<file path="src/rtl/cond_pkg.sv">
// Shared encodings for the branch-condition resolver: condition codes,
// NZCV flag bit positions and the resolver FSM state type.
package cond_pkg;

   localparam int FLAG_N = 3;
   localparam int FLAG_Z = 2;
   localparam int FLAG_C = 1;
   localparam int FLAG_V = 0;

   localparam logic [3:0] CC_EQ = 4'd0;
   localparam logic [3:0] CC_NE = 4'd1;
   localparam logic [3:0] CC_CS = 4'd2;
   localparam logic [3:0] CC_CC = 4'd3;
   localparam logic [3:0] CC_MI = 4'd4;
   localparam logic [3:0] CC_PL = 4'd5;
   localparam logic [3:0] CC_VS = 4'd6;
   localparam logic [3:0] CC_VC = 4'd7;
   localparam logic [3:0] CC_HI = 4'd8;
   localparam logic [3:0] CC_LS = 4'd9;
   localparam logic [3:0] CC_GE = 4'd10;
   localparam logic [3:0] CC_LT = 4'd11;
   localparam logic [3:0] CC_GT = 4'd12;
   localparam logic [3:0] CC_LE = 4'd13;
   localparam logic [3:0] CC_AL = 4'd14;
   localparam logic [3:0] CC_NV = 4'd15;

   typedef enum logic {
      ST_IDLE = 1'b0,
      ST_WAIT = 1'b1
   } state_e;

endpackage

</file>
<file path="src/rtl/cond_eval.sv">
// Purely combinational condition-code decode: 4-bit code and NZCV flags
// in, taken out. No state, no handshake.
module cond_eval
   import cond_pkg::*;
(
   input  logic [3:0] cond_i,
   input  logic [3:0] flags_i,
   output logic       taken_o
);

   logic n, z, c, v;

   assign n = flags_i[FLAG_N];
   assign z = flags_i[FLAG_Z];
   assign c = flags_i[FLAG_C];
   assign v = flags_i[FLAG_V];

   always_comb begin
      taken_o = 1'b0;
      case (cond_i)
         CC_EQ: taken_o = z;
         CC_NE: taken_o = ~z;
         CC_CS: taken_o = c;
         CC_CC: taken_o = ~c;
         CC_MI: taken_o = n;
         CC_PL: taken_o = ~n;
         CC_VS: taken_o = v;
         CC_VC: taken_o = ~v;
         CC_HI: taken_o = c & ~z;
         CC_LS: taken_o = ~c | z;
         CC_GE: taken_o = (n == v);
         CC_LT: taken_o = (n != v);
         CC_GT: taken_o = ~z & (n == v);
         CC_LE: taken_o = z | (n != v);
         CC_AL: taken_o = 1'b1;
         CC_NV: taken_o = 1'b0;
         default: taken_o = 1'b0;
      endcase
   end

endmodule

</file>
<file path="src/rtl/flopenr.sv">
// Resettable flop with load enable; zero latency beyond the clock edge.
// Asynchronous active-low reset clears q; q holds whenever en is low.
module flopenr #(
   parameter int WIDTH = 8
) (
   input  logic             clk,
   input  logic             reset,
   input  logic             en,
   input  logic [WIDTH-1:0] d,
   output logic [WIDTH-1:0] q
);

   always_ff @(posedge clk or negedge reset) begin
      if (!reset) begin
         q <= '0;
      end else if (en) begin
         q <= d;
      end
   end

endmodule

</file>
<file path="src/rtl/branch_cond_unit.sv">
// Banked NZCV flags plus branch resolver: result registered one cycle after evaluation.
// br_ready drops only while a captured branch waits for in-flight flags (flags_busy).
module branch_cond_unit
   import cond_pkg::*;
#(
   parameter int NBANK  = 2,
   parameter int BANK_W = 1,
   parameter int FWD    = 1,
   parameter int CNT_W  = 16
) (
   input  logic              clk,
   input  logic              reset,
   input  logic [3:0]        AluFlags,
   input  logic [1:0]        FlagW,
   input  logic [BANK_W-1:0] flag_bank,
   input  logic              flags_busy,
   input  logic              br_valid,
   output logic              br_ready,
   input  logic [3:0]        br_cond,
   input  logic [BANK_W-1:0] br_bank,
   input  logic              cnt_clr,
   output logic              pcSrc,
   output logic              br_done,
   output logic [CNT_W-1:0]  br_cnt,
   output logic [CNT_W-1:0]  taken_cnt
);

   localparam int NSLOT = 1 << BANK_W;

   // One slot per encodable bank; slots beyond NBANK have no storage and read as zero.
   logic [3:0] eff [NSLOT];

   for (genvar b = 0; b < NSLOT; b++) begin : g_bank
      if (b < NBANK) begin : g_real
         logic       we_nz, we_cv;
         logic [1:0] nz_q, cv_q;

         assign we_nz = FlagW[1] && (flag_bank == BANK_W'(b));
         assign we_cv = FlagW[0] && (flag_bank == BANK_W'(b));

         flopenr #(.WIDTH(2)) u_nz (
            .clk   (clk),
            .reset (reset),
            .en    (we_nz),
            .d     (AluFlags[3:2]),
            .q     (nz_q)
         );

         flopenr #(.WIDTH(2)) u_cv (
            .clk   (clk),
            .reset (reset),
            .en    (we_cv),
            .d     (AluFlags[1:0]),
            .q     (cv_q)
         );

         if (FWD != 0) begin : g_fwd
            assign eff[b] = {we_nz ? AluFlags[3:2] : nz_q,
                             we_cv ? AluFlags[1:0] : cv_q};
         end else begin : g_nofwd
            assign eff[b] = {nz_q, cv_q};
         end
      end else begin : g_none
         assign eff[b] = 4'b0000;
      end
   end

   state_e            state_q, state_d;
   logic [3:0]        cap_cond_q, cap_cond_d;
   logic [BANK_W-1:0] cap_bank_q, cap_bank_d;
   logic              done_q, done_d;
   logic              pc_q, pc_d;
   logic [CNT_W-1:0]  br_cnt_q, br_cnt_d;
   logic [CNT_W-1:0]  tk_cnt_q, tk_cnt_d;

   logic [3:0]        sel_cond;
   logic [BANK_W-1:0] sel_bank;
   logic              taken;

   // A single evaluator serves both the live request and the captured one.
   assign sel_cond = (state_q == ST_WAIT) ? cap_cond_q : br_cond;
   assign sel_bank = (state_q == ST_WAIT) ? cap_bank_q : br_bank;

   cond_eval u_eval (
      .cond_i  (sel_cond),
      .flags_i (eff[sel_bank]),
      .taken_o (taken)
   );

   assign br_ready = (state_q == ST_IDLE);

   always_comb begin
      state_d    = state_q;
      cap_cond_d = cap_cond_q;
      cap_bank_d = cap_bank_q;
      done_d     = 1'b0;
      pc_d       = 1'b0;
      case (state_q)
         ST_IDLE: begin
            if (br_valid) begin
               if (flags_busy) begin
                  state_d    = ST_WAIT;
                  cap_cond_d = br_cond;
                  cap_bank_d = br_bank;
               end else begin
                  done_d = 1'b1;
                  pc_d   = taken;
               end
            end
         end
         ST_WAIT: begin
            if (!flags_busy) begin
               done_d  = 1'b1;
               pc_d    = taken;
               state_d = ST_IDLE;
            end
         end
         default: state_d = ST_IDLE;
      endcase
   end

   // Counters track the registered result, so they lag br_done by one edge.
   always_comb begin
      br_cnt_d = br_cnt_q;
      tk_cnt_d = tk_cnt_q;
      if (cnt_clr) begin
         br_cnt_d = '0;
         tk_cnt_d = '0;
      end else begin
         if (done_q && (br_cnt_q != '1)) begin
            br_cnt_d = br_cnt_q + CNT_W'(1);
         end
         if (done_q && pc_q && (tk_cnt_q != '1)) begin
            tk_cnt_d = tk_cnt_q + CNT_W'(1);
         end
      end
   end

   always_ff @(posedge clk or negedge reset) begin
      if (!reset) begin
         state_q    <= ST_IDLE;
         cap_cond_q <= '0;
         cap_bank_q <= '0;
         done_q     <= 1'b0;
         pc_q       <= 1'b0;
         br_cnt_q   <= '0;
         tk_cnt_q   <= '0;
      end else begin
         state_q    <= state_d;
         cap_cond_q <= cap_cond_d;
         cap_bank_q <= cap_bank_d;
         done_q     <= done_d;
         pc_q       <= pc_d;
         br_cnt_q   <= br_cnt_d;
         tk_cnt_q   <= tk_cnt_d;
      end
   end

   assign br_done   = done_q;
   assign pcSrc     = pc_q;
   assign br_cnt    = br_cnt_q;
   assign taken_cnt = tk_cnt_q;

endmodule

</file>
<file path="config.mk">
export PLATFORM = asap7
export DESIGN_NAME = branch_cond_unit
export DESIGN_NICKNAME = d
export VERILOG_FILES = /design/src/rtl/cond_pkg.sv /design/src/rtl/cond_eval.sv /design/src/rtl/flopenr.sv /design/src/rtl/branch_cond_unit.sv
export SDC_FILE = /design/constraint.sdc
export NUM_CORES = 1
export LEC_CHECK = 0
export BUFFER_PORTS_ARGS = -buffer_cell BUFx2_ASAP7_75t_R
export CAP_MARGIN = 10
export CORE_MARGIN = 1.2
export CORE_UTILIZATION = 52
export CORNER = TC
export CTS_CLUSTER_SIZE = 30
export DETAILED_ROUTE_END_ITERATION = 10
export PLACE_DENSITY = 0.78
export SKIP_LAST_GASP = 1
export SLEW_MARGIN = 10
export SYNTH_ARGS = -nofsm -noshare
export SYNTH_HDL_FRONTEND = slang
export SYNTH_SLANG_ARGS = --single-unit
</file>
<file path="constraint.sdc">
# times in ps, capacitances in fF
create_clock -name clk -period 360 [get_ports clk]
set_input_delay 72 -clock clk [delete_from_list [all_inputs] [get_ports clk]]
set_output_delay 72 -clock clk [all_outputs]
set_load 10 [all_outputs]
</file>
======== After elaboration in Yosys (flattened, before gate mapping) ========
Index checks and enable logic that the tools add are counted.
W data, S select, Z words.
storage, ports and cells
  bits in registers ....................... 48
  input bits .............................. 17
  output and inout bits ................... 35
  word-level logic and storage cells ...... 78
cells by class
  add/sub/neg operators ................... 2
  order comparisons ....................... 1
  eq/ne operators ......................... 19
  muxes and demuxes ....................... 23
  bitwise gates (word level) .............. 11
  reductions and logical operators ........ 11
operator list
  kind                     number
  $mux W16                 4
  $add A16 B1 Y16 const B  2
  $eq A4 B4 Y1 const B     8
  $ne A16 B16 Y1 const B   2
  $eq A4 B3 Y1 const B     4
  $mux W4                  4
  $pmux W1 S16             1
  $eq A4 B2 Y1 const B     2
  $mux W2                  4
  $logic_and A1 B1 Y1      7
  $mux W1                  7
  $not A1 Y1               6
  $pmux W1 S2              3
  $eq A4 B1 Y1 const B     1
  $logic_not A4 Y1         1
  $reduce_bool A2 Y1       2
  $reduce_and A3 Y1        1
  $and A1 B1 Y1            2
  $ge A2 B2 Y1 const B     1
  $not A1 Y2               1
  $or A1 B1 Y1             2
  $eq A1 B1 Y1             1
  $ne A1 B1 Y1             1

======== Depth between registers and ports, before layout ========
Gate-level depths: netlist (run 1).
  depth in word-level cells ............... 12
  depth in mapped cells ................... 8
  mapped depth without buffers ............ 7

======== Modules after synthesis ========
From an unflattened synthesis (run 1), not the netlist that was laid out.
unflattened totals
  cells, all modules ...................... 337
  area, all modules ....................... 44.134 um^2
modules (own cells, without submodules)
  module            instances  cells an instance  area each (um^2)  sequential area each (um^2)
  branch_cond_unit  1          266                35.459            15.163
  flopenr           4          9                  1.268             0.758
  cond_eval         1          35                 3.601             0.000

======== Worst setup path before layout (run 1) ========
Ideal clock, no wire load.
  path type ............................... reg-to-reg
  start ................................... register tk_cnt_q[1], in the netlist taken_cnt[1]
  end ..................................... register tk_cnt_q[14], in the netlist taken_cnt[14]
  setup time .............................. 18.5 ps
  data arrival time ....................... 342.1 ps
  required time ........................... 341.5 ps
  setup slack ............................. -0.6 ps
  cell stages (with the launch flop) ...... 9
  path buffers ............................ 1
  period minus slack after synthesis ...... 360.6 ps
  path through ............................ DFFASRHQNx1 -> OR4x1 -> OR5x1 -> OR5x1 -> NAND2x2 -> BUFx12f -> NOR3x2 -> XNOR2x1 -> AND2x4
between the ends
  cells in the longest elaborated chain, start to end .. 3
  elaborated cells on any way between the ends .. 6
  classes of those cells .................. add/sub: 1; eq/ne: 1; mux: 2; reduce/logical: 2
RTL lines
  element                                                   line                                              source
  start: declaration                                        branch_cond_unit.sv:74                            logic [CNT_W-1:0] tk_cnt_q, tk_cnt_d;
  start signal: assignment                                  branch_cond_unit.sv:155                           tk_cnt_q <= tk_cnt_d;
  $add A16 B1 Y16 / $ne A16 B16 Y1 (equally long branches)  branch_cond_unit.sv:134, branch_cond_unit.sv:133
  $mux W16 / $logic_and A1 B1 Y1 (equally long branches)    branch_cond_unit.sv:133                           if (done_q && pc_q && (tk_cnt_q != '1)) begin
  $mux W16 / $reduce_bool A2 Y1 (equally long branches)     --
Several ways; a longest one is shown, not always the timed one. The select of a mux whose other input is x is not followed.
A chain may end at the register's enable or synchronous reset.

======== Final worst setup path (run 1) ========
  start ................................... register tk_cnt_q[3], in the netlist taken_cnt[3]
  end ..................................... register tk_cnt_q[14], in the netlist taken_cnt[14]
Same word-level chain as after synthesis.

==> flow_metrics.py, run 1 <==
metrics = {
    "worst_hold_path": {
        "hp-class": "input port to flip-flop",
        "worst_hold_path.num_cells": 2,
        "worstHoldStart": "cnt_clr",
    },
    "layout": {
        "fillCellCount": 439,
        "num_antenna_cells": 0,
        "layout.nets": 434,
        "layout.cells.non_filler": 481,
        "final_layout_size_suffix_gt1_share_pct": 34.5,
        "utilization_pct": 66.5,
        "postLayoutCellArea_um2": 51.2,
        "flow.area_growth_from_synthesis_pct": 21.8,
    },
    "sta": {
        "max_clock_freq_ghz": 2.82,
        "finalHoldViolations": 0,
        "worst_slew_pin_slew_ps": 207,
        "fin_worst_hold_slack_ps": 28.0,
        "layout_worst_path_cycle_share_pct": 98.3,
        "report.final.setup_viol": 0,
        "fin_skew_ps": 5.43,
        "final-max-slew-violation-count": 0,
        "setup-tns-final_ps": 0,
        "finalCriticalPeriod_ps": 354,
        "final_critical_path_setup_slack_ps": 5.99,
        "remaining_max_slew_budget_at_the_tightest_pin_pct": 35.2,
    },
    "routing": {
        "wl_m2_um": 261,
        "route.antenna.remaining_nets": 0,
        "viasPerCell": 6.27,
        "m4_length_um": 75,
        "postRouteWirelength_um": 732,
        "routed_wire_length_per_instance_um": 1.52,
        "detailroute.via_count": 3017,
        "initialDrtViolationCount": 58,
        "drc_violations_left": 0,
        "drtPass1Iterations": 4,
        "routed-wl-m3_um": 365,
    },
    "placement": {
        "detailed_place.area_um2": 50.4,
        "post-place-cells": 472,
        "dp.final_hpwl_um": 576,
        "preCtsSetupSlack_ps": 8.05,
        "number_of_input_and_output_port_buffers_inserted": 51,
        "gpl_congestion": 0.553,
    },
    "synth": {
        "ys_types": 35,
        "warnings_from_yosys": 1,
        "postSynth.asyncResetShare_pct": 100,
        "synth_ff_type": "DFFASRHQNx1_ASAP7_75t_R",
        "netlist_top_cells_count": "DFFASRHQNx1_ASAP7_75t_R (48), INVx1_ASAP7_75t_R (46), NAND2x1_ASAP7_75t_R (26)",
        "synth_seq_cells": 48,
        "yosys.cell_count.top_type": "DFFASRHQNx1_ASAP7_75t_R",
        "synthesis.instances": 303,
        "avgSynthCellArea_um2": 0.139,
        "netlist.top_cell.by_area": "DFFASRHQNx1_ASAP7_75t_R",
        "synth_area_um2": 42.0,
        "yosys.area.top_type_share_pct": 43.3,
        "synth.top_cells.by_area": "DFFASRHQNx1_ASAP7_75t_R (43%), NAND2x1_ASAP7_75t_R (5.4%), INVx1_ASAP7_75t_R (4.8%)",
        "synth_seq_area_share_pct": 43.3,
    },
    "clocking": {
        "numCtsBuffers": 5,
        "post_cts_resize_count": 0,
        "h-tree-depth": 2,
        "worstSkewPairLatency_ps": 55,
        "clk_transition_reported_paths_ps": 41,
        "cts_tree": "done",
        "clock_tree.root_cell": "BUFx2_ASAP7_75t_R",
        "cts-root-to-sink-buffers": 2,
        "clock_sinks": 48,
    },
    "floorplan": {
        "core_area_um2": 77.0,
        "initial_utilization_pct": 54.6,
        "chipHeight_um": 11.4,
        "die_w_um": 11.4,
        "dieArea_um2": 130,
        "std_cell_rows": 32,
        "number_of_ports_placed_on_the_die_boundary": 52,
    },
    "worst_setup_path": {
        "setup.worst_path.start": "taken_cnt[3]$_DFFE_PN0P_",
        "worst-r2r-cell-count": 8,
        "cp-end-kind": "flip-flop",
        "worst_r2r_startpoint": "taken_cnt[3]$_DFFE_PN0P_",
        "arrival_ps": 398,
        "timing.setup.critical_path_class": "flip-flop to flip-flop",
        "cp_data_required_time_ps": 404,
        "cp-start-kind": "flip-flop",
        "critical_path.max_fanout": 5,
    },
    "power": {
        "post-layout-total-power_mw": 0.270,
        "power_density_nw_per_um2": 5280,
        "vdd.ir_drop.worst_mv": 1.94,
        "cellLeakagePower_nw": 38.4,
    },
    "flow_run": {
        "drv_cap": 0,
    },
    "grt": {
        "grt_pass1_vias": 2859,
        "grt_first_pass_wirelength_um": 1220,
        "maximum_number_of_pins_on_one_net_before_global_route_repair": 49,
        "overall_track_demand_over_capacity_in_global_routing_pct": 7.13,
        "overflow": 0,
    },
    "status": {
        "status": "finished clean",
    },
}
[area by class of cell]
type / count / area [um^2] / area share (%)
timing repair buffer: 71 / 5.58 / 10.9
clock buffer: 7 / 0.642 / 1.25
sequential: 48 / 18.2 / 35.6
inverter: 46 / 2.01 / 3.93
multi-input combinational: 197 / 20.8 / 40.6
tie: 48 / 2.10 / 4.10
tap: 64 / 1.87 / 3.65
[power breakdown]
group | total [mW] | leakage [nW] | switching [mW] | internal (mW)
logic | 0.0803 | 30.4 | 0.0472 | 0.0331
registers | 0.114 | 7.29 | 0.00568 | 0.109
clock network | 0.0756 | 0.716 | 0.0470 | 0.0286
total | 0.270 | 38.4 | 0.0998 | 0.170
[path summary, 6_finish.rpt]
check                                             to  slack [ps]
setup / recovery           taken_cnt[14]$_DFFE_PN0P_           6
hold / removal                br_cnt[15]$_DFFE_PN0P_          28
setup reg to reg           taken_cnt[14]$_DFFE_PN0P_           6
hold reg to reg               br_cnt[15]$_DFFE_PN0P_          62
max in group asynchronous   taken_cnt[8]$_DFFE_PN0P_         267
min in group asynchronous     cap_bank_q$_DFFE_PN0P_          51
[worst max-delay path, stage by stage, from the launching register on]
cell                     delay [ps]
DFFASRHQNx1_ASAP7_75t_R          70
OR4x1_ASAP7_75t_R                50
OR5x1_ASAP7_75t_R                52
OR5x1_ASAP7_75t_R                64
NAND2x2_ASAP7_75t_R              27
BUFx6f_ASAP7_75t_R               25
NOR3x2_ASAP7_75t_R               15
XNOR2x1_ASAP7_75t_R              16
AND2x4_ASAP7_75t_R               22
[logic make-up (layout without fill, tap and decap cells)]
logic type | Yosys count | count (layout) | synth area share (%)
AO/OA/AOI/OAI | 57 | 57 | 16.8
XOR/XNOR | 8 | 8 | 3.09
buffers and inverters | 58 | 124 | 7.32
flip-flops | 48 | 48 | 43.3
other | 1 | 48 | 0.104
AND/OR/NAND/NOR | 131 | 132 | 29.3
[cells in the final DEF (no fill, tap or decap), types with 8 or more instances in the layout]
master                    n
NAND2x1_ASAP7_75t_R      27
DFFASRHQNx1_ASAP7_75t_R  48
OR3x1_ASAP7_75t_R        19
BUFx3_ASAP7_75t_R        18
BUFx2_ASAP7_75t_R        57
OR2x2_ASAP7_75t_R        15
TIEHIx1_ASAP7_75t_R      48
INVx1_ASAP7_75t_R        46
AND3x1_ASAP7_75t_R       21
NOR2x1_ASAP7_75t_R       13
OAI21x1_ASAP7_75t_R      11
OA21x2_ASAP7_75t_R        8
AO21x1_ASAP7_75t_R       11
AND2x2_ASAP7_75t_R       13
[sequential cells by signal (all words and copies together), names as in the netlist]
signal	flops
br_done	1
g_bank.g_real.u_nz.q	4
br_cnt	16
taken_cnt	16
cap_bank_q	1
g_bank.g_real.u_cv.q	4
pcSrc	1
cap_cond_q	4
state_q	1
[layer usage]
layer / track usage [%] / vias to the layer above / share of wire, %
M7: 0 / - / 0
M6: 0 / 0 / 0
M5: 2.04 / 0 / 4.0
M4: 2.57 / 30 / 10
M3: 14.8 / 155 / 50
M2: 15.2 / 1645 / 36
M1: - / 1187 / -
[timing repair]
item                                    in CTS  in global routing
endpoints found under the setup margin       0                  3
setup buffers                                0                  1
hold buffers                                 0                  0
Note: power is estimated with default switching activity, not from simulation.
==> run 2, diff against run 1 <==
Settings changed: CORE_UTILIZATION 52 to 62, PLACE_DENSITY 0.78 to 0.87, RECOVER_POWER from default to 25.
Clock period 360 ps to 410 ps, I/O delays scaled along.
==> flow_metrics.py, run 2 (same netlist as run 1, synthesis figures left out) <==
metrics = {
    "floorplan": {
        "chipHeight_um": 10.6,
        "std_cell_rows": 29,
        "die_w_um": 10.6,
        "initial_utilization_pct": 65.8,
        "dieArea_um2": 113,
        "number_of_ports_placed_on_the_die_boundary": 52,
        "core_area_um2": 63.8,
    },
    "layout": {
        "fillCellCount": 330,
        "num_antenna_cells": 0,
        "seqCellArea_um2": 18.2,
        "flow.area_growth_from_synthesis_pct": 17.4,
        "layout.cells.non_filler": 457,
        "layout.nets": 416,
        "final_layout_size_suffix_gt1_share_pct": 31.8,
        "layout.cells.most_common_list": "BUFx2_ASAP7_75t_R (57), DFFASRHQNx1_ASAP7_75t_R (48), TIEHIx1_ASAP7_75t_R (48), INVx1_ASAP7_75t_R (46), NAND2x1_ASAP7_75t_R (26)",
        "multi_input_area_um2": 20.7,
        "layout_commonest_cell": "BUFx2_ASAP7_75t_R",
    },
    "placement": {
        "post-place-cells": 450,
        "dp.final_hpwl_um": 568,
        "preCtsSetupSlack_ps": 35.1,
        "number_of_input_and_output_port_buffers_inserted": 51,
        "gpl_congestion": 0.548,
    },
    "routing": {
        "initialDrtViolationCount": 74,
        "drc_violations_left": 0,
        "drtPass1Iterations": 4,
        "routed_wire_length_per_instance_um": 1.60,
        "top_layer_used": "M5",
        "routed-wl-m3_um": 386,
        "m4_length_um": 71,
        "route.antenna.remaining_nets": 0,
        "postRouteWirelength_um": 729,
        "wl_m2_um": 245,
        "viasPerCell": 6.37,
        "detailroute.via_count": 2912,
    },
    "worst_setup_path": {
        "critical_path.n_buffers_inverters": 0,
        "cp_slowest_stage_delay_ps": 82,
        "slowest_stage": "DFFASRHQNx1_ASAP7_75t_R",
        "cp-end-kind": "flip-flop",
        "cp-start-kind": "flip-flop",
        "cp_common_cell": "OR5x1_ASAP7_75t_R",
        "critical_path.max_fanout": 14,
        "timing.setup.critical_path_class": "flip-flop to flip-flop",
        "critical-path-top-delay-family": "simple AND/OR/NAND/NOR gates",
        "cp_data_required_time_ps": 453,
        "crit_chain": "OR4x1 -> OR5x1 -> OR5x1 -> NAND2x2 -> OR2x2 -> XNOR2x2 -> NOR2x1",
        "arrival_ps": 424,
    },
    "status": {
        "status": "finished clean",
    },
    "clocking": {
        "clock_sinks": 48,
        "cts_setup_buffers": 0,
        "post_cts_resize_count": 0,
        "h-tree-depth": 2,
        "clock_tree.root_cell": "BUFx2_ASAP7_75t_R",
        "cts-root-to-sink-buffers": 2,
        "clk_transition_reported_paths_ps": 41,
        "holdBufCountCts": 0,
        "numCtsBuffers": 5,
        "worstSkewPairLatency_ps": 55,
        "cts_tree": "done",
    },
    "sta": {
        "final_critical_path_setup_slack_ps": 29.4,
        "final-max-slew-violation-count": 0,
        "max_clock_freq_ghz": 2.63,
        "layout_worst_path_cycle_share_pct": 92.8,
        "fin_skew_ps": 5.24,
        "report.final.setup_viol": 0,
        "remaining_max_slew_budget_at_the_tightest_pin_pct": 34.4,
        "finalHoldViolations": 0,
        "setup-tns-final_ps": 0,
        "finalCriticalPeriod_ps": 381,
        "worst_slew_pin_slew_ps": 210,
        "unrepaired_setup_endpoints_after_global_routing": "no",
    },
    "flow_run": {
        "drv_cap": 0,
    },
    "power": {
        "cellLeakagePower_nw": 34.7,
        "vdd.ir_drop.worst_mv": 2.08,
        "power_density_nw_per_um2": 4770,
    },
    "grt": {
        "grt_first_pass_wirelength_um": 1220,
        "grt_pass1_vias": 2781,
        "maximum_number_of_pins_on_one_net_before_global_route_repair": 49,
        "overall_track_demand_over_capacity_in_global_routing_pct": 8.22,
        "overflow": 0,
    },
    "worst_hold_path": {
        "hp-class": "input port to flip-flop",
    },
}
run 2: changes by cell type in the layout (fill, tap and decap cells not counted):
cell	before	now
BUFx6f_ASAP7_75t_R	2	0
NAND2x1_ASAP7_75t_R	27	26
BUFx3_ASAP7_75t_R	18	3
run 2: final timing paths:
check	start	endpoint	slack, ps	cells past startpoint
min in group asynchronous	reset	cap_cond_q[3]$_DFFE_PN0P_	60	1
max in group asynchronous	reset	taken_cnt[7]$_DFFE_PN0P_	304	1
setup reg to reg	taken_cnt[1]$_DFFE_PN0P_	taken_cnt[6]$_DFFE_PN0P_	29	7
hold / removal	flags_busy	state_q$_DFF_PN0_	37	2
hold reg to reg	br_cnt[15]$_DFFE_PN0P_	br_cnt[15]$_DFFE_PN0P_	63	1
setup / recovery	taken_cnt[1]$_DFFE_PN0P_	taken_cnt[6]$_DFFE_PN0P_	29	7
run 2: cell type report:
cell class | instances | area share [%]
clock buffer | 7 | 1.30
inverter | 46 | 4.08
multi-input combinational | 196 | 42.0
sequential | 48 | 36.9
tap | 58 | 3.43
tie | 48 | 4.26
timing repair buffer | 54 | 8.07
run 2: power breakdown:
group	leakage [nW]	internal, mW	switching [mW]	total [mW]
sequential	7.29	0.0953	0.00551	0.101
clock	0.716	0.0251	0.0414	0.0665
combinational	26.7	0.0273	0.0406	0.0679
run 2: metrics by stage:
step	hold slack (ps)	utilization, %	power [mW]	cell area (um^2)
final	36.8	77.2	0.235	49.3
after global routing	33.4	77.2	0.244	49.3
after CTS	36.1	77.2	0.236	49.3
after detailed placement	64.8	76.2	0.172	48.7
after global placement	63.4	76.2	0.171	48.7
after floorplan	59.0	-	0.161	44.1
run 2: metal layers:
layer | track usage (%) | vias up
M1 | - | 1151
M2 | 17.3 | 1563
M3 | 17.4 | 170
M4 | 3.03 | 28
M5 | 2.10 | 0
M6 | 0 | 0
M7 | 0 | -
